This run uses the IHP SG13G2 PDK with a modified .lib file. The gates' delay, capacitance and power values were changed, so the results differ from those of the original IHP SG13G2. The other PDK files (.lef, .gds, wire RC) are unchanged.

--- src/rtl/sum_capture_fifo_if.sv ---
// sum_capture_fifo_if: strobe, data and status bundle between the adder wrapper and the capture FIFO.
interface sum_capture_fifo_if #(parameter int WIDTH = 8, parameter int DEPTH = 4);
  logic ena, carry_in, push_in, pop_in, clr;
  logic [WIDTH-1:0] sum_in, data_out;
  logic carry_out, empty, full, overflow, underflow;
  logic [$clog2(DEPTH):0] count;
  modport slave(input ena, sum_in, carry_in, push_in, pop_in, clr,
                output data_out, carry_out, count, empty, full, overflow, underflow);
  modport master(output ena, sum_in, carry_in, push_in, pop_in, clr,
                 input data_out, carry_out, count, empty, full, overflow, underflow);
endinterface

--- src/rtl/sum_capture_fifo.sv ---
// sum_capture_fifo: captures {carry,sum} on synchronized push strobes, releases on pop strobes, flags misuse.
module sum_capture_fifo #(
  parameter int WIDTH = 8,
  parameter int DEPTH = 4,
  parameter int SYNC_STAGES = 2
) (
  input logic clk,
  input logic rst_n,
  sum_capture_fifo_if.slave bus
);
  localparam int AW = $clog2(DEPTH);
  logic [SYNC_STAGES-1:0] push_sync_q, pop_sync_q;
  logic push_hist_q, pop_hist_q;
  logic [WIDTH:0] mem [DEPTH];
  logic [AW-1:0] wr_ptr_q, wr_ptr_d, rd_ptr_q, rd_ptr_d;
  logic [AW:0] count_q, count_d;
  logic ovf_q, ovf_d, udf_q, udf_d;
  logic [WIDTH:0] head_q, head_d;
  logic push_evt, pop_evt, do_clr, do_wr, do_rd, empty, full;
  always_comb begin
    empty = count_q == '0;
    full = count_q == (AW+1)'(DEPTH);
    push_evt = push_sync_q[SYNC_STAGES-1] & ~push_hist_q;
    pop_evt = pop_sync_q[SYNC_STAGES-1] & ~pop_hist_q;
    do_clr = bus.ena & bus.clr;
    do_rd = bus.ena & ~bus.clr & pop_evt & ~empty;
    // a pop in the same cycle frees the slot a full-FIFO push needs
    do_wr = bus.ena & ~bus.clr & push_evt & (~full | pop_evt);
    wr_ptr_d = do_clr ? '0 : wr_ptr_q + AW'(do_wr);
    rd_ptr_d = do_clr ? '0 : rd_ptr_q + AW'(do_rd);
    count_d = do_clr ? '0 : count_q + (AW+1)'(do_wr) - (AW+1)'(do_rd);
    ovf_d = do_clr ? 1'b0 : ovf_q | (bus.ena & push_evt & full & ~pop_evt);
    udf_d = do_clr ? 1'b0 : udf_q | (bus.ena & pop_evt & empty);
    // head lags the pointer/count update by one edge
    head_d = (do_clr | empty) ? '0 : mem[rd_ptr_q];
  end
  always_ff @(posedge clk or negedge rst_n) begin
    if (!rst_n) begin
      push_sync_q <= '0;
      pop_sync_q <= '0;
      push_hist_q <= 1'b0;
      pop_hist_q <= 1'b0;
      wr_ptr_q <= '0;
      rd_ptr_q <= '0;
      count_q <= '0;
      ovf_q <= 1'b0;
      udf_q <= 1'b0;
      head_q <= '0;
    end else begin
      push_sync_q <= {push_sync_q[SYNC_STAGES-2:0], bus.push_in};
      pop_sync_q <= {pop_sync_q[SYNC_STAGES-2:0], bus.pop_in};
      push_hist_q <= push_sync_q[SYNC_STAGES-1];
      pop_hist_q <= pop_sync_q[SYNC_STAGES-1];
      wr_ptr_q <= wr_ptr_d;
      rd_ptr_q <= rd_ptr_d;
      count_q <= count_d;
      ovf_q <= ovf_d;
      udf_q <= udf_d;
      head_q <= head_d;
    end
  end
  always_ff @(posedge clk) begin
    if (do_wr) mem[wr_ptr_q] <= {bus.carry_in, bus.sum_in};
  end
  assign bus.data_out = head_q[WIDTH-1:0];
  assign bus.carry_out = head_q[WIDTH];
  assign bus.count = count_q;
  assign bus.empty = empty;
  assign bus.full = full;
  assign bus.overflow = ovf_q;
  assign bus.underflow = udf_q;
endmodule

--- src/flat_wrapper.sv ---
// flat-port wrapper written by rule: the top's interface ports become plain ports
module sum_capture_fifo_flat 
#(
  parameter int WIDTH = 8,
  parameter int DEPTH = 4,
  parameter int SYNC_STAGES = 2
)
  (clk, rst_n, bus_ena, bus_sum_in, bus_carry_in, bus_push_in, bus_pop_in, bus_clr, bus_data_out, bus_carry_out, bus_count, bus_empty, bus_full, bus_overflow, bus_underflow);
  sum_capture_fifo_if #(.WIDTH(WIDTH), .DEPTH(DEPTH)) bus_i ();
  input logic clk;
  input logic rst_n;
  input wire logic [$bits(bus_i.ena)-1:0] bus_ena;
  input wire logic [$bits(bus_i.sum_in)-1:0] bus_sum_in;
  input wire logic [$bits(bus_i.carry_in)-1:0] bus_carry_in;
  input wire logic [$bits(bus_i.push_in)-1:0] bus_push_in;
  input wire logic [$bits(bus_i.pop_in)-1:0] bus_pop_in;
  input wire logic [$bits(bus_i.clr)-1:0] bus_clr;
  output wire logic [$bits(bus_i.data_out)-1:0] bus_data_out;
  output wire logic [$bits(bus_i.carry_out)-1:0] bus_carry_out;
  output wire logic [$bits(bus_i.count)-1:0] bus_count;
  output wire logic [$bits(bus_i.empty)-1:0] bus_empty;
  output wire logic [$bits(bus_i.full)-1:0] bus_full;
  output wire logic [$bits(bus_i.overflow)-1:0] bus_overflow;
  output wire logic [$bits(bus_i.underflow)-1:0] bus_underflow;
  assign bus_i.ena = bus_ena;
  assign bus_i.sum_in = bus_sum_in;
  assign bus_i.carry_in = bus_carry_in;
  assign bus_i.push_in = bus_push_in;
  assign bus_i.pop_in = bus_pop_in;
  assign bus_i.clr = bus_clr;
  assign bus_data_out = bus_i.data_out;
  assign bus_carry_out = bus_i.carry_out;
  assign bus_count = bus_i.count;
  assign bus_empty = bus_i.empty;
  assign bus_full = bus_i.full;
  assign bus_overflow = bus_i.overflow;
  assign bus_underflow = bus_i.underflow;
  sum_capture_fifo #(.WIDTH(WIDTH), .DEPTH(DEPTH), .SYNC_STAGES(SYNC_STAGES)) u_core (.clk(clk), .rst_n(rst_n), .bus(bus_i));
endmodule
--- config.mk ---
export PLATFORM = ihp-sg13g2
export DESIGN_NAME = sum_capture_fifo_flat
export DESIGN_NICKNAME = d
export VERILOG_FILES = /design/src/rtl/sum_capture_fifo_if.sv /design/src/rtl/sum_capture_fifo.sv /design/src/flat_wrapper.sv
export SDC_FILE = /design/constraint.sdc
export NUM_CORES = 1
export LEC_CHECK = 0
export BUFFER_PORTS_ARGS = -buffer_cell sg13g2_buf_1
export CORE_MARGIN = 20
export CORE_UTILIZATION = 57
export DETAILED_ROUTE_END_ITERATION = 12
export LIB_FILES = /design/modified/sg13g2_stdcell_typ_1p20V_25C.lib
export PLACE_DENSITY = 0.93
export SETUP_SLACK_MARGIN = 0.02
export SLEW_MARGIN = 0
export SYNTH_ARGS = -nofsm -noshare
export SYNTH_HDL_FRONTEND = slang
export SYNTH_SLANG_ARGS = --single-unit
--- constraint.sdc ---
create_clock -name clk -period 2.4 [get_ports clk]
set_input_delay 0.12 -clock clk [delete_from_list [all_inputs] [get_ports clk]]
set_output_delay 0.12 -clock clk [all_outputs]
set_load 0.1 [all_outputs]
--- ihp-sg13g2_excerpts/config.mk ---
# Some lines of ihp-sg13g2/config.mk
# The design's config.mk overrides what is set with ?=.
export DONT_USE_CELLS += \
sg13g2_lgcp_1 \
sg13g2_sighold \
sg13g2_slgcp_1 \
sg13g2_dfrbp_2
export CORE_MARGIN ?= 17.5
export PLACE_DENSITY ?= 0.65
export MIN_ROUTING_LAYER    ?= Metal2
export MAX_ROUTING_LAYER    ?= Metal5
--- ihp-sg13g2_excerpts/tech.lef ---
# Some lines of ihp-sg13g2/lef/sg13g2_tech.lef
LAYER Metal1
  TYPE ROUTING ;
  DIRECTION HORIZONTAL ;
  PITCH 0.42 ;
  WIDTH 0.16 ;
END Metal1
LAYER Metal2
  TYPE ROUTING ;
  DIRECTION VERTICAL ;
  PITCH 0.48 ;
  WIDTH 0.20 ;
END Metal2
LAYER Metal3
  TYPE ROUTING ;
  DIRECTION HORIZONTAL ;
  PITCH 0.42 ;
  WIDTH 0.20 ;
END Metal3
LAYER Metal4
  TYPE ROUTING ;
  DIRECTION VERTICAL ;
  PITCH 0.48 ;
  WIDTH 0.20 ;
END Metal4
LAYER Metal5
  TYPE ROUTING ;
  DIRECTION HORIZONTAL ;
  PITCH 0.42 ;
  WIDTH 0.20 ;
END Metal5
# Some lines of ihp-sg13g2/lef/sg13g2_stdcell.lef
SITE CoreSite
  CLASS CORE ;
  SIZE 0.48 BY 3.78 ;
END CoreSite
--- ihp-sg13g2_excerpts/setRC.tcl ---
# Some lines of ihp-sg13g2/setRC.tcl
# kohm/um and pF/um, for estimates until the routed wires are extracted.
set_layer_rc -layer Metal2 -resistance 2.53519E-03 -capacitance 1.69121E-04
set_layer_rc -layer Metal3 -resistance 1.54329E-03 -capacitance 1.82832E-04
set_layer_rc -layer Metal4 -resistance 6.31424E-04 -capacitance 1.66454E-04
set_layer_rc -layer Metal5 -resistance 6.84051E-04 -capacitance 8.57431E-05
set_wire_rc -signal -resistance 2.07259E-03 -capacitance 1.73072E-04
set_wire_rc -clock -resistance 2.48603E-03 -capacitance 1.44812E-04
--- ihp-sg13g2_excerpts/modified/cells.lib ---
/* modified .lib (not the original values) */
/* Excerpt of the modified library that the flow read. It holds, for a selection of cell families,
   the type with the most total area after synthesis (run 1). Some cells of the worst setup path
   after synthesis (run 1) are included. Delay tables are given for some arcs of that path, cut to
   the rows and columns near its slews and loads. The other tables are samples, cut to their first
   index points. Everything else is left out. */
/* /design/modified/sg13g2_stdcell_typ_1p20V_25C.lib (modified) */
library (sg13g2_stdcell_typ_1p20V_25C) {
  delay_model : table_lookup;
  capacitive_load_unit (1,pf);
  leakage_power_unit : "1pW";
  time_unit : "1ns";
  voltage_unit : "1V";
  nom_voltage : 1.2;
  power_lut_template (POWER_7x7ds1) {
    variable_1 : input_transition_time;
    variable_2 : total_output_net_capacitance;
  }
  lu_table_template (TIMING_DELAY_7x7ds1) {
    variable_1 : input_net_transition;
    variable_2 : total_output_net_capacitance;
  }
  power_lut_template (passive_POWER_7x1ds1) {
    variable_1 : input_transition_time;
  }
  cell (sg13g2_a221oi_1) {
    area : 14.5152;
    cell_leakage_power : 138.913;
    pin (Y) {
      direction : "output";
      function : "!((A1*A2)+(B1*B2)+C1)";
      max_capacitance : 0.3;
      timing () {
        related_pin : "A1";
        timing_sense : negative_unate;
        timing_type : combinational;
        cell_rise (TIMING_DELAY_7x7ds1) {
          index_1 ("0.0186, 0.0966");
          index_2 ("0.001, 0.0234, 0.039");
          values ( \
            "0.169796, 0.488687, 0.707424", \
            "0.214868, 0.537102, 0.756384" \
          );
        }
      }
    }
    pin (A1) {
      direction : "input";
      capacitance : 0.00379718;
    }
    pin (A2) {
      direction : "input";
      capacitance : 0.00384316;
    }
    pin (B1) {
      direction : "input";
      capacitance : 0.0037434;
    }
    pin (B2) {
      direction : "input";
      capacitance : 0.00386636;
    }
    pin (C1) {
      direction : "input";
      capacitance : 0.00365555;
    }
  }
  cell (sg13g2_and2_1) {
    area : 9.072;
    cell_leakage_power : 111.464;
    pin (X) {
      direction : "output";
      function : "(A*B)";
      max_capacitance : 0.3;
      timing () {
        related_pin : "A";
        timing_sense : positive_unate;
        timing_type : combinational;
        cell_fall (TIMING_DELAY_7x7ds1) {
          index_1 ("0.3294, 0.6408, 1.263");
          index_2 ("0.001, 0.0234");
          values ( \
            "0.14437, 0.20882", \
            "0.184421, 0.256907", \
            "0.234313, 0.319258" \
          );
        }
      }
      internal_power () {
        related_pin : "B";
        rise_power (POWER_7x7ds1) {
          index_1 ("0.0186, 0.0966, 0.174");
          index_2 ("0.001, 0.0234");
          values ( \
            "0.00460884, 0.00484622", \
            "0.00446344, 0.00467593", \
            "0.00443695, 0.00461408" \
          );
        }
      }
    }
    pin (A) {
      direction : "input";
      capacitance : 0.00358501;
    }
    pin (B) {
      direction : "input";
      capacitance : 0.00357593;
    }
  }
  cell (sg13g2_buf_4) {
    area : 14.5152;
    cell_leakage_power : 310.366;
    pin (X) {
      direction : "output";
      function : "A";
      max_capacitance : 1.2;
      timing () {
        related_pin : "A";
        timing_sense : positive_unate;
        timing_type : combinational;
        cell_rise (TIMING_DELAY_7x7ds1) {
          index_1 ("0.0186, 0.0966, 0.174");
          index_2 ("0.001, 0.0936");
          values ( \
            "0.094956, 0.196272", \
            "0.150833, 0.253734", \
            "0.190372, 0.296588" \
          );
        }
      }
    }
    pin (A) {
      direction : "input";
      capacitance : 0.00414641;
    }
  }
  cell (sg13g2_dfrbpq_1) {
    area : 48.9888;
    cell_leakage_power : 454.359;
    pin (Q) {
      direction : "output";
      function : "IQ";
      max_capacitance : 0.3;
      timing () {
        related_pin : "CLK";
        timing_sense : non_unate;
        timing_type : rising_edge;
        cell_fall (TIMING_DELAY_7x7ds1) {
          index_1 ("0.0186, 0.0966");
          index_2 ("0.0648, 0.108, 0.18");
          values ( \
            "0.565615, 0.745332, 1.04425", \
            "0.636758, 0.816191, 1.11598" \
          );
        }
      }
    }
    pin (CLK) {
      direction : "input";
      capacitance : 0.00351749;
      internal_power () {
        rise_power (passive_POWER_7x1ds1) {
          index_1 ("0.0186, 0.0966, 0.174");
          values ( \
            "0.00684902, 0.00660951, 0.00662588" \
          );
        }
      }
    }
    pin (D) {
      direction : "input";
      capacitance : 0.00180292;
    }
    pin (RESET_B) {
      direction : "input";
      capacitance : 0.00646006;
    }
    ff (IQ,IQN) {
      clear : "RESET_B'";
      clocked_on : "CLK";
      next_state : "D";
    }
  }
  cell (sg13g2_inv_1) {
    area : 5.4432;
    cell_leakage_power : 56.7029;
    pin (Y) {
      direction : "output";
      function : "!(A)";
      max_capacitance : 0.3;
      timing () {
        related_pin : "A";
        timing_sense : negative_unate;
        timing_type : combinational;
        cell_rise (TIMING_DELAY_7x7ds1) {
          index_1 ("0.0186, 0.0966");
          index_2 ("0.001, 0.0234");
          values ( \
            "0.0355769, 0.146872", \
            "0.0689118, 0.220366" \
          );
        }
      }
    }
    pin (A) {
      direction : "input";
      capacitance : 0.00389973;
    }
  }
  cell (sg13g2_mux2_1) {
    area : 18.144;
    cell_leakage_power : 234.022;
    pin (X) {
      direction : "output";
      function : "(!S*A0)+(S*A1)";
      max_capacitance : 0.3;
      timing () {
        related_pin : "A0";
        timing_sense : positive_unate;
        timing_type : combinational;
        cell_rise (TIMING_DELAY_7x7ds1) {
          index_1 ("0.0186, 0.0966, 0.174");
          index_2 ("0.001, 0.0234");
          values ( \
            "0.142305, 0.26951", \
            "0.206274, 0.334077", \
            "0.249804, 0.379216" \
          );
        }
      }
      internal_power () {
        related_pin : "S";
        rise_power (POWER_7x7ds1) {
          index_1 ("0.0186, 0.0966, 0.174");
          index_2 ("0.001, 0.0234");
          values ( \
            "0.00762449, 0.00794419", \
            "0.00754776, 0.00785125", \
            "0.00752155, 0.00776557" \
          );
        }
      }
    }
    pin (A0) {
      direction : "input";
      capacitance : 0.00358691;
    }
    pin (A1) {
      direction : "input";
      capacitance : 0.00372115;
    }
    pin (S) {
      direction : "input";
      capacitance : 0.0065149;
    }
  }
  cell (sg13g2_nand4_1) {
    area : 10.8864;
    cell_leakage_power : 62.2688;
    pin (Y) {
      direction : "output";
      function : "!(A*B*C*D)";
      max_capacitance : 0.3;
      timing () {
        related_pin : "A";
        timing_sense : negative_unate;
        timing_type : combinational;
        cell_rise (TIMING_DELAY_7x7ds1) {
          index_1 ("0.0186, 0.0966");
          index_2 ("0.001, 0.0234, 0.039");
          values ( \
            "0.0471501, 0.157002, 0.231801", \
            "0.0908688, 0.231817, 0.308874" \
          );
        }
      }
    }
    pin (A) {
      direction : "input";
      capacitance : 0.00324426;
    }
    pin (B) {
      direction : "input";
      capacitance : 0.00340168;
    }
    pin (C) {
      direction : "input";
      capacitance : 0.00342285;
    }
    pin (D) {
      direction : "input";
      capacitance : 0.00338925;
    }
  }
  cell (sg13g2_nor2_1) {
    area : 7.2576;
    cell_leakage_power : 111.947;
    pin (Y) {
      direction : "output";
      function : "!(A+B)";
      max_capacitance : 0.3;
      timing () {
        related_pin : "B";
        timing_sense : negative_unate;
        timing_type : combinational;
        cell_fall (TIMING_DELAY_7x7ds1) {
          index_1 ("1.263, 2.5074");
          index_2 ("0.0234, 0.039");
          values ( \
            "0.699619, 0.901765", \
            "0.937884, 1.23327" \
          );
        }
      }
    }
    pin (A) {
      direction : "input";
      capacitance : 0.00392248;
    }
    pin (B) {
      direction : "input";
      capacitance : 0.00376559;
    }
  }
  cell (sg13g2_nor3_2) {
    area : 16.3296;
    pin (Y) {
      direction : "output";
      function : "!(A+B+C)";
      max_capacitance : 0.6;
      timing () {
        related_pin : "C";
        timing_sense : negative_unate;
        timing_type : combinational;
        cell_rise (TIMING_DELAY_7x7ds1) {
          index_1 ("0.3294, 0.6408, 1.263, 2.5074");
          index_2 ("0.0468, 0.078, 0.1296");
          values ( \
            "0.678511, 0.937091, 1.35193", \
            "0.855233, 1.14964, 1.58811", \
            "1.10449, 1.46856, 1.98244", \
            "1.44641, 1.91786, 2.56212" \
          );
        }
      }
    }
    pin (A) {
      direction : "input";
      capacitance : 0.00743;
    }
    pin (B) {
      direction : "input";
      capacitance : 0.00741982;
    }
    pin (C) {
      direction : "input";
      capacitance : 0.00718769;
    }
  }
  cell (sg13g2_o21ai_1) {
    area : 9.072;
    cell_leakage_power : 84.8488;
    pin (Y) {
      direction : "output";
      function : "!((A1+A2)*B1)";
      max_capacitance : 0.3;
      timing () {
        related_pin : "A1";
        timing_sense : negative_unate;
        timing_type : combinational;
        cell_rise (TIMING_DELAY_7x7ds1) {
          index_1 ("0.0186, 0.0966, 0.174");
          index_2 ("0.001, 0.0234");
          values ( \
            "0.120983, 0.404765", \
            "0.17258, 0.463418", \
            "0.20613, 0.513615" \
          );
        }
      }
    }
    pin (A1) {
      direction : "input";
      capacitance : 0.00492246;
    }
    pin (A2) {
      direction : "input";
      capacitance : 0.00487728;
    }
    pin (B1) {
      direction : "input";
      capacitance : 0.00468606;
    }
  }
  cell (sg13g2_or4_1) {
    area : 14.5152;
    cell_leakage_power : 161.342;
    pin (X) {
      direction : "output";
      function : "(A+B+C+D)";
      max_capacitance : 0.3;
      timing () {
        related_pin : "A";
        timing_sense : positive_unate;
        timing_type : combinational;
        cell_rise (TIMING_DELAY_7x7ds1) {
          index_1 ("0.0186, 0.0966");
          index_2 ("0.001, 0.0234, 0.039");
          values ( \
            "0.125643, 0.255175, 0.337359", \
            "0.205772, 0.335019, 0.417231" \
          );
        }
      }
    }
    pin (A) {
      direction : "input";
      capacitance : 0.00310542;
    }
    pin (B) {
      direction : "input";
      capacitance : 0.00299658;
    }
    pin (C) {
      direction : "input";
      capacitance : 0.00295727;
    }
    pin (D) {
      direction : "input";
      capacitance : 0.00285875;
    }
  }
  cell (sg13g2_tiehi) {
    area : 7.2576;
    cell_leakage_power : 80.1312;
    pin (L_HI) {
      direction : "output";
      function : "1";
    }
  }
  cell (sg13g2_xnor2_1) {
    area : 14.5152;
    cell_leakage_power : 155.814;
    pin (Y) {
      direction : "output";
      function : "!(A^B)";
      max_capacitance : 0.3;
      timing () {
        related_pin : "A";
        timing_sense : non_unate;
        timing_type : combinational;
        cell_rise (TIMING_DELAY_7x7ds1) {
          index_1 ("0.0186, 0.0966");
          index_2 ("0.001, 0.0234");
          values ( \
            "0.0614676, 0.210649", \
            "0.0925897, 0.246999" \
          );
        }
      }
    }
    pin (A) {
      direction : "input";
      capacitance : 0.00781429;
    }
    pin (B) {
      direction : "input";
      capacitance : 0.00707275;
    }
  }
}
# results with the modified .lib
* Use of the excerpt's cells after synthesis (run 1)
** Cells by type
- dfrbpq_1 :: number 60, area 2939.3 um^2
- mux2_1 :: number 37, area 671.3 um^2
- and2_1 :: number 12, area 108.9 um^2
- buf_4 :: number 5, area 72.6 um^2
- nand4_1 :: number 6, area 65.3 um^2
- inv_1 :: number 8, area 43.5 um^2
- nor2_1 :: number 5, area 36.3 um^2
- a221oi_1 :: number 2, area 29.0 um^2
- or4_1 :: number 2, area 29.0 um^2
- xnor2_1 :: number 2, area 29.0 um^2
- o21ai_1 :: number 3, area 27.2 um^2
- nor3_2 :: number 1, area 16.3 um^2
- tiehi :: number 1, area 7.3 um^2
- other types (16) :: number 35, area 600.6 um^2
- all cells :: number 179, area 4675.7 um^2

* Worst setup path after synthesis (run 1), arc by arc
Ideal clock, no wire load.
** Start of the path
- Path kind :: reg2reg
- Clock arrival at the launching flip-flop :: 0.0000 ns
** Arcs
- dfrbpq_1 :: arc CLK->Q, edge in and out rise->fall, input transition 0.0000 ns, fanout 7, load 0.1246 pF, arc delay 0.7972 ns, arrival at the output 0.7972 ns
- nor3_2 :: arc C->Y, edge in and out fall->rise, input transition 0.7161 ns, fanout 6, load 0.1180 pF, arc delay 1.5351 ns, arrival at the output 2.3323 ns
- nor2_1 :: arc B->Y, edge in and out rise->fall, input transition 1.4941 ns, fanout 9, load 0.0322 pF, arc delay 0.8683 ns, arrival at the output 3.2006 ns
- and2_1 :: arc A->X, edge in and out fall->fall, input transition 0.7012 ns, fanout 1, load 0.0018 pF, arc delay 0.1920 ns, arrival at the output 3.3925 ns
** End of the path
- Arrival time :: 3.3925 ns
- Required time :: 2.1645 ns
- Setup slack :: -1.2280 ns

# results with the modified .lib
==> impl_metrics.py, run 1 <==
metrics = {
    "floorplanning": {
        "tap_cells": 0,
        "coreArea_um2": 7845,
        "die_x_um": 130.6,
        "ios": 31,
        "die_y_um": 130.6,
        "fp.dieArea_um2": 17050,
        "start_util": 0.5960,
        "placementRows": 23,
    },
    "cts": {
        "cts_buffers": 17,
        "clockBufferDepth": 2,
        "cts_tree": "built",
        "clkSinkCount": 60,
        "clkTransAtPathRegs_ns": 0.05,
        "cts_htree_levels": 4,
        "cts-root-buf": "buf_4",
        "clock_latency_ns": 0.49,
    },
    "status": {
        "violations": "fanout limit",
        "status": "complete, but fails checks",
    },
    "synthesis": {
        "synthCells": 179,
        "syn_avg_cell_area_um2": 26.12,
        "yosysWarnings": 1,
        "synth_top_area_cell": "dfrbpq_1",
        "synth_top_area_share": 0.6286,
        "synth.yosys.seq_area_share": 0.6286,
        "synth_seq_cells": 60,
        "synth_cell_types": 29,
        "syn-cell-area_um2": 4676,
        "yosys-top-cells-area": "dfrbpq_1 (63%), mux2_1 (14%), mux4_1 (7.3%)",
    },
    "setup_path": {
        "r2r_setup_slack_ns": 0.18,
        "worst-path-buf-inv": 2,
        "reg2reg_from": "u_core.bus.count[1]$_DFF_PN0_",
        "max_stage_delay_ns": 0.43,
        "rr_worst_depth": 6,
        "crit_arrival_ns": 2.48,
        "crit_chain": "nor2_1 -> nand3_1 -> buf_2 -> nand4_1 -> buf_1 -> mux2_1",
        "crit_family": "simple AND/OR/NAND/NOR gates",
        "cp_slowest_cell": "dfrbpq_2",
        "end_kind": "flop",
        "worst_setup_path_start_kind": "flop",
        "r2r_end": "u_core.mem[1][4]$_DFFE_PP_",
        "required_ns": 2.65,
        "path_class": "reg -> reg",
        "setup.worst_path.start": "u_core.bus.count[1]$_DFF_PN0_",
        "cp_max_fo": 6,
    },
    "global_routing": {
        "grt_usage": 0.06529,
        "grt_pass1_vias": 1769,
        "grt_pass1_wl_um": 11890,
        "antenna_found_initial": 0,
        "gr-total-overflow": 0,
        "grt_max_degree": 17,
    },
    "power_and_ir_drop": {
        "power_density_nw_per_um2": 347.6,
        "p_leak_nw": 209.9,
        "irDropWorstVdd_uv": 2155,
    },
    "sta": {
        "finalSetupTns_ns": 0,
        "hold_viol_final": 0,
        "period_needed_ns": 2.222,
        "worstMarginPinSlew_ns": 0.5839,
        "slew_viol_final": 0,
        "rsz0062_at_grt": "no",
        "fanout_violations": 1,
        "finalSetupViolations": 0,
        "timing.final.crit_share": 0.9259,
        "fmax_ghz": 0.4500,
        "setup_ws_ns": 0.1779,
        "fin_worst_skew_ns": 0.003804,
        "slew_headroom": 0.7671,
    },
    "detailed_routing": {
        "routed_wirelength_um": 7638,
        "metal2_length_um": 4332,
        "dr.pass1.iters": 4,
        "drtIter0Drc": 114,
        "top_layer": "Metal4",
        "drtAntennaViolNets": 0,
        "wire_per_inst_um": 26.34,
        "vias": 1663,
        "dr_wl_metal4_um": 89,
        "wl_metal3_um": 3217,
        "viasPerCell": 5.734,
        "drc": 0,
    },
    "layout": {
        "multi_input_area_um2": 1593,
        "area_growth_pct": 22.78,
        "nNetsFinal": 292,
        "postLayoutCellArea_um2": 5741,
        "regArea_um2": 2945,
        "drive_gt1_frac": 0.1069,
        "nFillCells": 306,
        "diodes": 0,
    },
    "placement": {
        "dp_hpwl_um": 5297,
        "portBuffers": 30,
        "placed_area_um2": 5184,
        "post-place-ws_ns": -0.1122,
        "gp_congestion": 0.5285,
    },
    "min_path": {
        "hold_path_depth": 2,
        "min_from": "bus_sum_in[6]",
        "hold_end": "u_core.mem[1][6]$_DFFE_PP_",
        "hold_path.class": "in -> reg",
    },
    "run": {
        "drv_cap": 0,
    },
}
[where the power goes]
group          switching (mW)  internal [mW]
logic                   0.162         0.0846
clock network           0.337          0.448
registers              0.0434          0.920
[per-stage QoR]
stage | hold slack, ns | utilization | total power [mW] | instances
global placement | 0.2580 | 0.6607 | 1.205 | 253
CTS | 0.04009 | 0.7290 | 2.006 | 288
finish | 0.06012 | 0.7317 | 1.996 | 290
detailed placement | 0.2609 | 0.6607 | 1.214 | 253
floorplan | 0.1806 | - | 1.156 | 214
global route | 0.03797 | 0.7317 | 2.069 | 290
[cells in the final DEF, fill, tap and decap left out, drive strengths merged, types with 3 or more instances in the layout]
cell	count
a21oi	3
and2	13
buf	78
dfrbpq	60
inv	12
mux2	37
mux4	9
nand2b	3
nand3	3
nand4	6
nor2	5
nor3	4
o21ai	3
tiehi	36
[cells in the mapped netlist (all sizes together)]
cell type   n
a21o        1
inv         8
nor2        5
or4         2
nand2b      3
xnor2       2
nand4       6
and2       13
or2         2
tiehi       1
mux4        9
nand3       3
and4        1
buf         8
nor3        4
nor2b       2
a21oi       3
and3        1
dfrbpq     60
mux2       37
a221oi      2
nor4        1
nand2       2
o21ai       3
[layer usage]
metal | up-vias | GRT usage
Metal5 | - | 0
Metal3 | 18 | 0.09975
Metal4 | 0 | 0.001653
Metal2 | 773 | 0.1689
Metal1 | 872 | -
[cells by family (layout without fill, tap and decap cells)]
logic type,count (synthesis),after routing,share of synthesized area
and+or+nand+nor,45,45,0.09624
other,1,36,0.001552
DFF,60,60,0.6286
xor gates and xnor gates,2,2,0.006209
buffers and inverters,16,92,0.02988
AOI/OAI and AO/OA,9,9,0.02057
muxes,46,46,0.2169
[worst max-delay path by stage]
stage / cells past startpoint / end / slack (ns)
2_1_floorplan: 4 / u_core.bus.count[0]$_DFF_PN0_ / -0.69
3_3_place_gp: 5 / u_core.mem[2][6]$_DFFE_PP_ / 0.08
3_5_place_dp: 5 / u_core.mem[1][7]$_DFFE_PP_ / -0.11
4_1_cts: 6 / u_core.mem[1][7]$_DFFE_PP_ / 0.13
5_1_grt: 6 / u_core.mem[2][4]$_DFFE_PP_ / 0.02
6_report: 6 / u_core.mem[1][4]$_DFFE_PP_ / 0.18
[final cells by class]
type / instances / area share
Timing Repair Buffer: 52 / 0.07048
Tie cell: 36 / 0.04551
Clock inverter: 4 / 0.003793
Sequential cell: 60 / 0.5130
Clock buffer: 28 / 0.08217
Inverter: 8 / 0.007585
Multi-Input combinational cell: 102 / 0.2775
[what timing repair did]
action | in CTS | in global routing
gates resized for setup | 0 | 4
hold endpoints to repair | 2 | 0
setup endpoints to repair | 36 | 29
hold buffers | 2 | 0
pin swaps | 1 | 0
setup buffers | 1 | 2
[state kept, by name (all words and copies together), names as in the netlist, 2 cells and up]
register / cells
u_core.bus.count: 3
u_core.wr_ptr_q: 2
u_core.push_sync_q: 2
u_core.pop_sync_q: 2
u_core.rd_ptr_q: 2
u_core.head_q: 9
u_core.mem: 36
(Power assumes the default switching activity.)
==> run 2, diff against run 1 <==
- CTS_BUF_LIST: not set -> sg13g2_buf_4 sg13g2_buf_8 sg13g2_buf_16
# results with the modified .lib
==> run 2 against run 1 <==
Net effect:
- the flow still finishes with violations (fanout limit)
- flip-flop and latch count unchanged
- global-route usage up 0.15 points
- worst hold slack better by 0.014 ns
- core utilization increased by 7.3 points
- cell count rose by 5.9%
- fmax decreased by 1.4%
- clock power up 64%
- register-to-register slack lost 0.03 ns
- total power up 26%
- routed wire length grew 3.5%
- critical endpoint is now u_core.mem[0][5]$_DFFE_PP_
- largest cell class unchanged
==> impl_metrics.py, run 2 (synthesis results as in run 1) <==
metrics = {
    "sta": {
        "hold-worst-slack_ns": 0.07459,
        "rsz0062_at_grt": "no",
        "setup_ws_ns": 0.1471,
        "timing.final.crit_share": 0.9387,
        "fin_worst_skew_ns": 0.005756,
        "finalSetupViolations": 0,
        "slew_viol_final": 0,
        "fanout_violations": 1,
        "hold_viol_final": 0,
        "worstMarginPinSlew_ns": 0.5738,
        "slew_headroom": 0.7712,
        "period_needed_ns": 2.253,
        "fmax_ghz": 0.4439,
    },
    "layout": {
        "area_growth_pct": 35.04,
        "largest_reg_flops": 36,
        "layout_common_cells": "dfrbpq_1 (57), buf_1 (49), mux2_1 (37), tiehi (36), inv_1 (23)",
        "nNetsFinal": 309,
        "drive_gt1_frac": 0.1042,
        "diodes": 0,
        "final_core_util": 0.8048,
        "top_register": "u_core.mem",
        "nFillCells": 237,
        "postLayoutCellArea_um2": 6314,
        "final_common_cell": "dfrbpq_1",
    },
    "setup_path": {
        "endpoint": "u_core.mem[0][5]$_DFFE_PP_",
        "setup.worst_path.start": "u_core.push_sync_q[1]$_DFF_PN0_",
        "worst_setup_path_start_kind": "flop",
        "r2r_setup_slack_ns": 0.15,
        "crit_arrival_ns": 2.68,
        "r2r_end": "u_core.mem[0][5]$_DFFE_PP_",
        "required_ns": 2.83,
        "reg2reg_from": "u_core.push_sync_q[1]$_DFF_PN0_",
        "path_class": "reg -> reg",
        "rr_worst_depth": 5,
        "cp_max_fo": 7,
        "end_kind": "flop",
    },
    "floorplanning": {
        "start_util": 0.5960,
        "die_x_um": 130.6,
        "tap_cells": 0,
        "coreArea_um2": 7845,
        "die_y_um": 130.6,
        "fp.dieArea_um2": 17050,
        "ios": 31,
        "placementRows": 23,
    },
    "power_and_ir_drop": {
        "pwr-share-clk": 0.514,
        "swShare": 0.2559,
        "p_seq_frac": 0.382,
        "power_density_nw_per_um2": 397.9,
        "p_int_mw": 1.869,
        "p_comb_frac": 0.103,
        "p_leak_nw": 182.8,
        "p_switching_mw": 0.6428,
        "irDropWorstVdd_uv": 2398,
    },
    "detailed_routing": {
        "metal2_length_um": 4229,
        "drtAntennaViolNets": 0,
        "wire_per_inst_um": 25.74,
        "dr_wl_metal4_um": 321,
        "dr.pass1.iters": 4,
        "drtIter0Drc": 125,
        "vias": 1765,
        "drc": 0,
        "viasPerCell": 5.749,
        "wl_metal3_um": 3351,
        "routed_wirelength_um": 7902,
    },
    "placement": {
        "portBuffers": 30,
        "dp_hpwl_um": 5297,
        "placed_area_um2": 5184,
        "gp_congestion": 0.5285,
        "post-place-ws_ns": -0.1122,
    },
    "min_path": {
        "hold_path.class": "in -> reg",
    },
    "cts": {
        "clkTransAtPathRegs_ns": 0.06,
        "clockBufferDepth": 2,
        "clkSinkCount": 60,
        "cts_buffers": 17,
        "cts_tree": "built",
        "cts-root-buf": "buf_4",
        "cts_htree_levels": 4,
        "clock_latency_ns": 0.67,
    },
    "global_routing": {
        "gr-total-overflow": 0,
        "antenna_found_initial": 0,
        "grt_pass1_wl_um": 12270,
        "grt_usage": 0.06677,
        "grt_max_degree": 17,
        "grt_pass1_vias": 1842,
    },
    "status": {
        "status": "complete, but fails checks",
        "violations": "fanout limit",
    },
    "run": {
        "drv_cap": 0,
    },
}
[run 2: what timing repair did]
action | in CTS | in global routing
hold buffers | 15 | 0
endpoints found under the setup margin | 36 | 37
gates cloned | 0 | 0
setup buffers | 1 | 6
pin swaps | 1 | 1
gates resized for setup | 0 | 5
endpoints found under the hold margin | 46 | 0
[run 2: layout make-up]
type,instances,area [um2],area share
Tie cell,36,261.3,0.04138
Inverter,8,43.55,0.006897
Timing Repair Buffer,69,645.9,0.1023
Clock inverter,15,81.65,0.01293
Sequential cell,60,2945,0.4664
Clock buffer,17,740.3,0.1172
Multi-Input combinational cell,102,1597,0.2529
[run 2: per-layer routing]
| metal | global-route usage | share of wire | vias up |
|---|---|---|---|
| Metal5 | 0 | 0 | - |
| Metal4 | 0.003307 | 0.041 | 0 |
| Metal3 | 0.09812 | 0.42 | 56 |
| Metal2 | 0.1764 | 0.54 | 796 |
| Metal1 | - | - | 913 |
[run 2: worst max-delay path, cell delays in order, from the launching register on]
cell	delay, ns
dfrbpq_1	0.37
nor2b_2	0.38
and2_2	0.24
nand4_1	0.36
buf_1	0.32
mux2_1	0.34
[run 2: worst min path at each step]
stage | startpoint | end | cells past startpoint
2_1_floorplan | bus_pop_in | u_core.pop_sync_q[0]$_DFF_PN0_ | 0
3_3_place_gp | bus_push_in | u_core.push_sync_q[0]$_DFF_PN0_ | 1
3_5_place_dp | bus_push_in | u_core.push_sync_q[0]$_DFF_PN0_ | 1
4_1_cts | bus_push_in | u_core.push_sync_q[0]$_DFF_PN0_ | 2
5_1_grt | bus_push_in | u_core.push_sync_q[0]$_DFF_PN0_ | 2
6_report | bus_push_in | u_core.push_sync_q[0]$_DFF_PN0_ | 2
[run 2: per-stage QoR]
stage	total power, mW	setup TNS, ns	cells
floorplan	1.156	-6.500	214
detailed placement	1.214	-2.336	253
global placement	1.205	0	253
global route	2.601	0	307
CTS	2.522	0	301
finish	2.513	0	307
[run 2: power by group through the flow]
stage | clock network [mW] | registers, mW | logic (mW)
after floorplan | 0 | 1.03 | 0.124
after global placement | 0 | 0.971 | 0.233
after detailed placement | 0 | 0.974 | 0.240
after CTS | 1.31 | 0.960 | 0.254
after global routing | 1.36 | 0.968 | 0.275
final | 1.29 | 0.961 | 0.259
==> run 3, diff against run 2 <==
- CORE_ASPECT_RATIO: not set -> 0.5
# results with the modified .lib
==> run 3 against run 2 <==
Net effect:
- highest routed layer unchanged
- register-to-register slack worse by 0.05 ns
- fmax is 2.3% lower
- largest cell class unchanged
- the run still ends with fanout limit unresolved
- clock power increased by 3%
- largest power group unchanged
- critical path type unchanged
==> impl_metrics.py, run 3 (synthesis results as in run 1) <==
metrics = {
    "run": {
        "drv_cap": 0,
    },
    "layout": {
        "final_core_util": 0.8205,
        "layout_common_cells": "dfrbpq_1 (57), buf_1 (45), mux2_1 (37), tiehi (36), inv_1 (23)",
        "nFillCells": 208,
        "multi_input_area_um2": 1597,
        "diodes": 0,
        "nNetsFinal": 310,
        "drive_gt1_frac": 0.1201,
        "regArea_um2": 2945,
        "top_register": "u_core.mem",
        "largest_reg_flops": 36,
        "area_growth_pct": 35.51,
        "final_common_cell": "dfrbpq_1",
    },
    "status": {
        "status": "complete, but fails checks",
        "violations": "fanout limit",
    },
    "floorplanning": {
        "tap_cells": 0,
        "die_y_um": 104.0,
        "coreArea_um2": 7722,
        "die_x_um": 168.1,
        "fp.dieArea_um2": 17490,
        "placementRows": 16,
        "ios": 31,
        "start_util": 0.6055,
    },
    "cts": {
        "cts_tree": "built",
        "cts-root-buf": "buf_4",
        "cts_buffers": 17,
        "clockBufferDepth": 2,
        "clock_latency_ns": 0.67,
        "cts_htree_levels": 4,
        "clkSinkCount": 60,
        "clkTransAtPathRegs_ns": 0.06,
    },
    "power_and_ir_drop": {
        "finalPower_mw": 2.570,
        "irDropWorstVdd_uv": 2925,
        "p_leak_nw": 174.1,
        "power_density_nw_per_um2": 405.6,
    },
    "setup_path": {
        "cp_slowest_cell": "dfrbpq_2",
        "r2r_setup_slack_ns": 0.1,
        "required_ns": 2.80,
        "rr_worst_depth": 8,
        "end_kind": "flop",
        "max_stage_delay_ns": 0.45,
        "crit_arrival_ns": 2.70,
        "r2r_end": "u_core.mem[2][4]$_DFFE_PP_",
        "crit_chain": "nor2_2 -> nand3_1 -> buf_2 -> buf_1 -> nand4_1 -> buf_2 -> buf_2 -> mux2_1",
        "cp_max_fo": 6,
        "worst_setup_path_start_kind": "flop",
        "reg2reg_from": "u_core.bus.count[1]$_DFF_PN0_",
        "path_class": "reg -> reg",
        "cpMostUsedCell": "buf_2",
    },
    "placement": {
        "portBuffers": 30,
        "post-place-ws_ns": -0.1808,
        "gp_congestion": 0.5032,
        "dp_hpwl_um": 5880,
    },
    "detailed_routing": {
        "vias": 1995,
        "wire_per_inst_um": 34.07,
        "viasPerCell": 6.477,
        "drtIter0Drc": 242,
        "routed_wirelength_um": 10490,
        "drc": 0,
        "dr.pass1.iters": 4,
        "drtAntennaViolNets": 0,
    },
    "min_path": {
        "min_from": "bus_push_in",
        "hold_end": "u_core.push_sync_q[0]$_DFF_PN0_",
        "hold_path_depth": 2,
        "hold_path.class": "in -> reg",
    },
    "sta": {
        "worstMarginPinSlew_ns": 0.5932,
        "fanout_violations": 1,
        "slew_headroom": 0.7634,
        "slew_viol_final": 0,
        "period_needed_ns": 2.305,
        "setup_ws_ns": 0.09508,
        "finalSetupViolations": 0,
        "fin_worst_skew_ns": 0.009081,
        "fmax_ghz": 0.4339,
        "timing.final.crit_share": 0.9604,
        "hold_viol_final": 0,
    },
    "global_routing": {
        "gr-total-overflow": 0,
        "grt_pass1_wl_um": 15800,
        "antenna_found_initial": 0,
        "grt_usage": 0.08541,
        "grt_pass1_vias": 2074,
        "grt_max_degree": 17,
    },
}
run 3: cell types whose count changed in the layout (fill, tap and decap cells not counted):
cell | before | now
buf_1 | 49 | 45
buf_2 | 5 | 9
buf_4 | 1 | 2
run 3: repair_timing:
action	in CTS	in global routing
cloned	0	0
gates resized for setup	3	4
endpoints found under the setup margin	36	32
pin swaps	1	3
hold buffers	15	0
hold endpoints to repair	43	0
setup buffers	3	5
run 3: how the worst max path moves through the flow:
stage                     cells past startpoint                     startpoint                             to  slack (ns)
after floorplan                               4  u_core.bus.count[1]$_DFF_PN0_  u_core.bus.count[0]$_DFF_PN0_       -0.69
after global placement                        5  u_core.bus.count[1]$_DFF_PN0_     u_core.mem[1][5]$_DFFE_PP_        0.06
after detailed placement                      5  u_core.bus.count[1]$_DFF_PN0_     u_core.mem[1][7]$_DFFE_PP_       -0.18
after CTS                                     7  u_core.bus.count[1]$_DFF_PN0_     u_core.mem[0][5]$_DFFE_PP_        0.04
after global routing                          8    u_core.pop_hist_q$_DFF_PN0_     u_core.mem[2][4]$_DFFE_PP_       -0.03
final                                         8  u_core.bus.count[1]$_DFF_PN0_     u_core.mem[2][4]$_DFFE_PP_         0.1
run 3: routing by layer:
layer | up-vias | GRT usage | routed length [um]
Metal1 | 913 | - | -
Metal2 | 956 | 0.2294 | 5122
Metal4 | 0 | 0.01896 | 1266
Metal3 | 126 | 0.1122 | 4104
Metal5 | - | 0 | 0
run 3: layout make-up:
type,count,share of cell area
Inverter,8,0.006873
Timing Repair Buffer,70,0.1054
Multi-Input combinational cell,102,0.2520
Tie cell,36,0.04124
Sequential cell,60,0.4648
Clock inverter,15,0.01289
Clock buffer,17,0.1168
run 3: worst max-delay path: cells and delay by family (launching register included):
family | cells | cell delay (ns)
buf+inv | 4 | 0.68
mux | 1 | 0.40
flops | 1 | 0.45
simple gates | 3 | 0.50
run 3: metrics by stage:
stage          hold slack (ns)   TNS, ns  cells  area, um2
2_1_floorplan           0.1806    -6.500    214       4939
3_3_place_gp            0.2598         0    253       5187
3_5_place_dp            0.2601    -2.286    253       5187
4_1_cts                0.06530         0    303       6283
5_1_grt                0.06178  -0.05841    308       6336
6_report               0.08039         0    308       6336
run 3: power breakdown:
part	internal (mW)	total (mW)	switching [mW]
combinational	0.0946	0.274	0.179
clock	0.854	1.33	0.474
sequential	0.918	0.967	0.0491
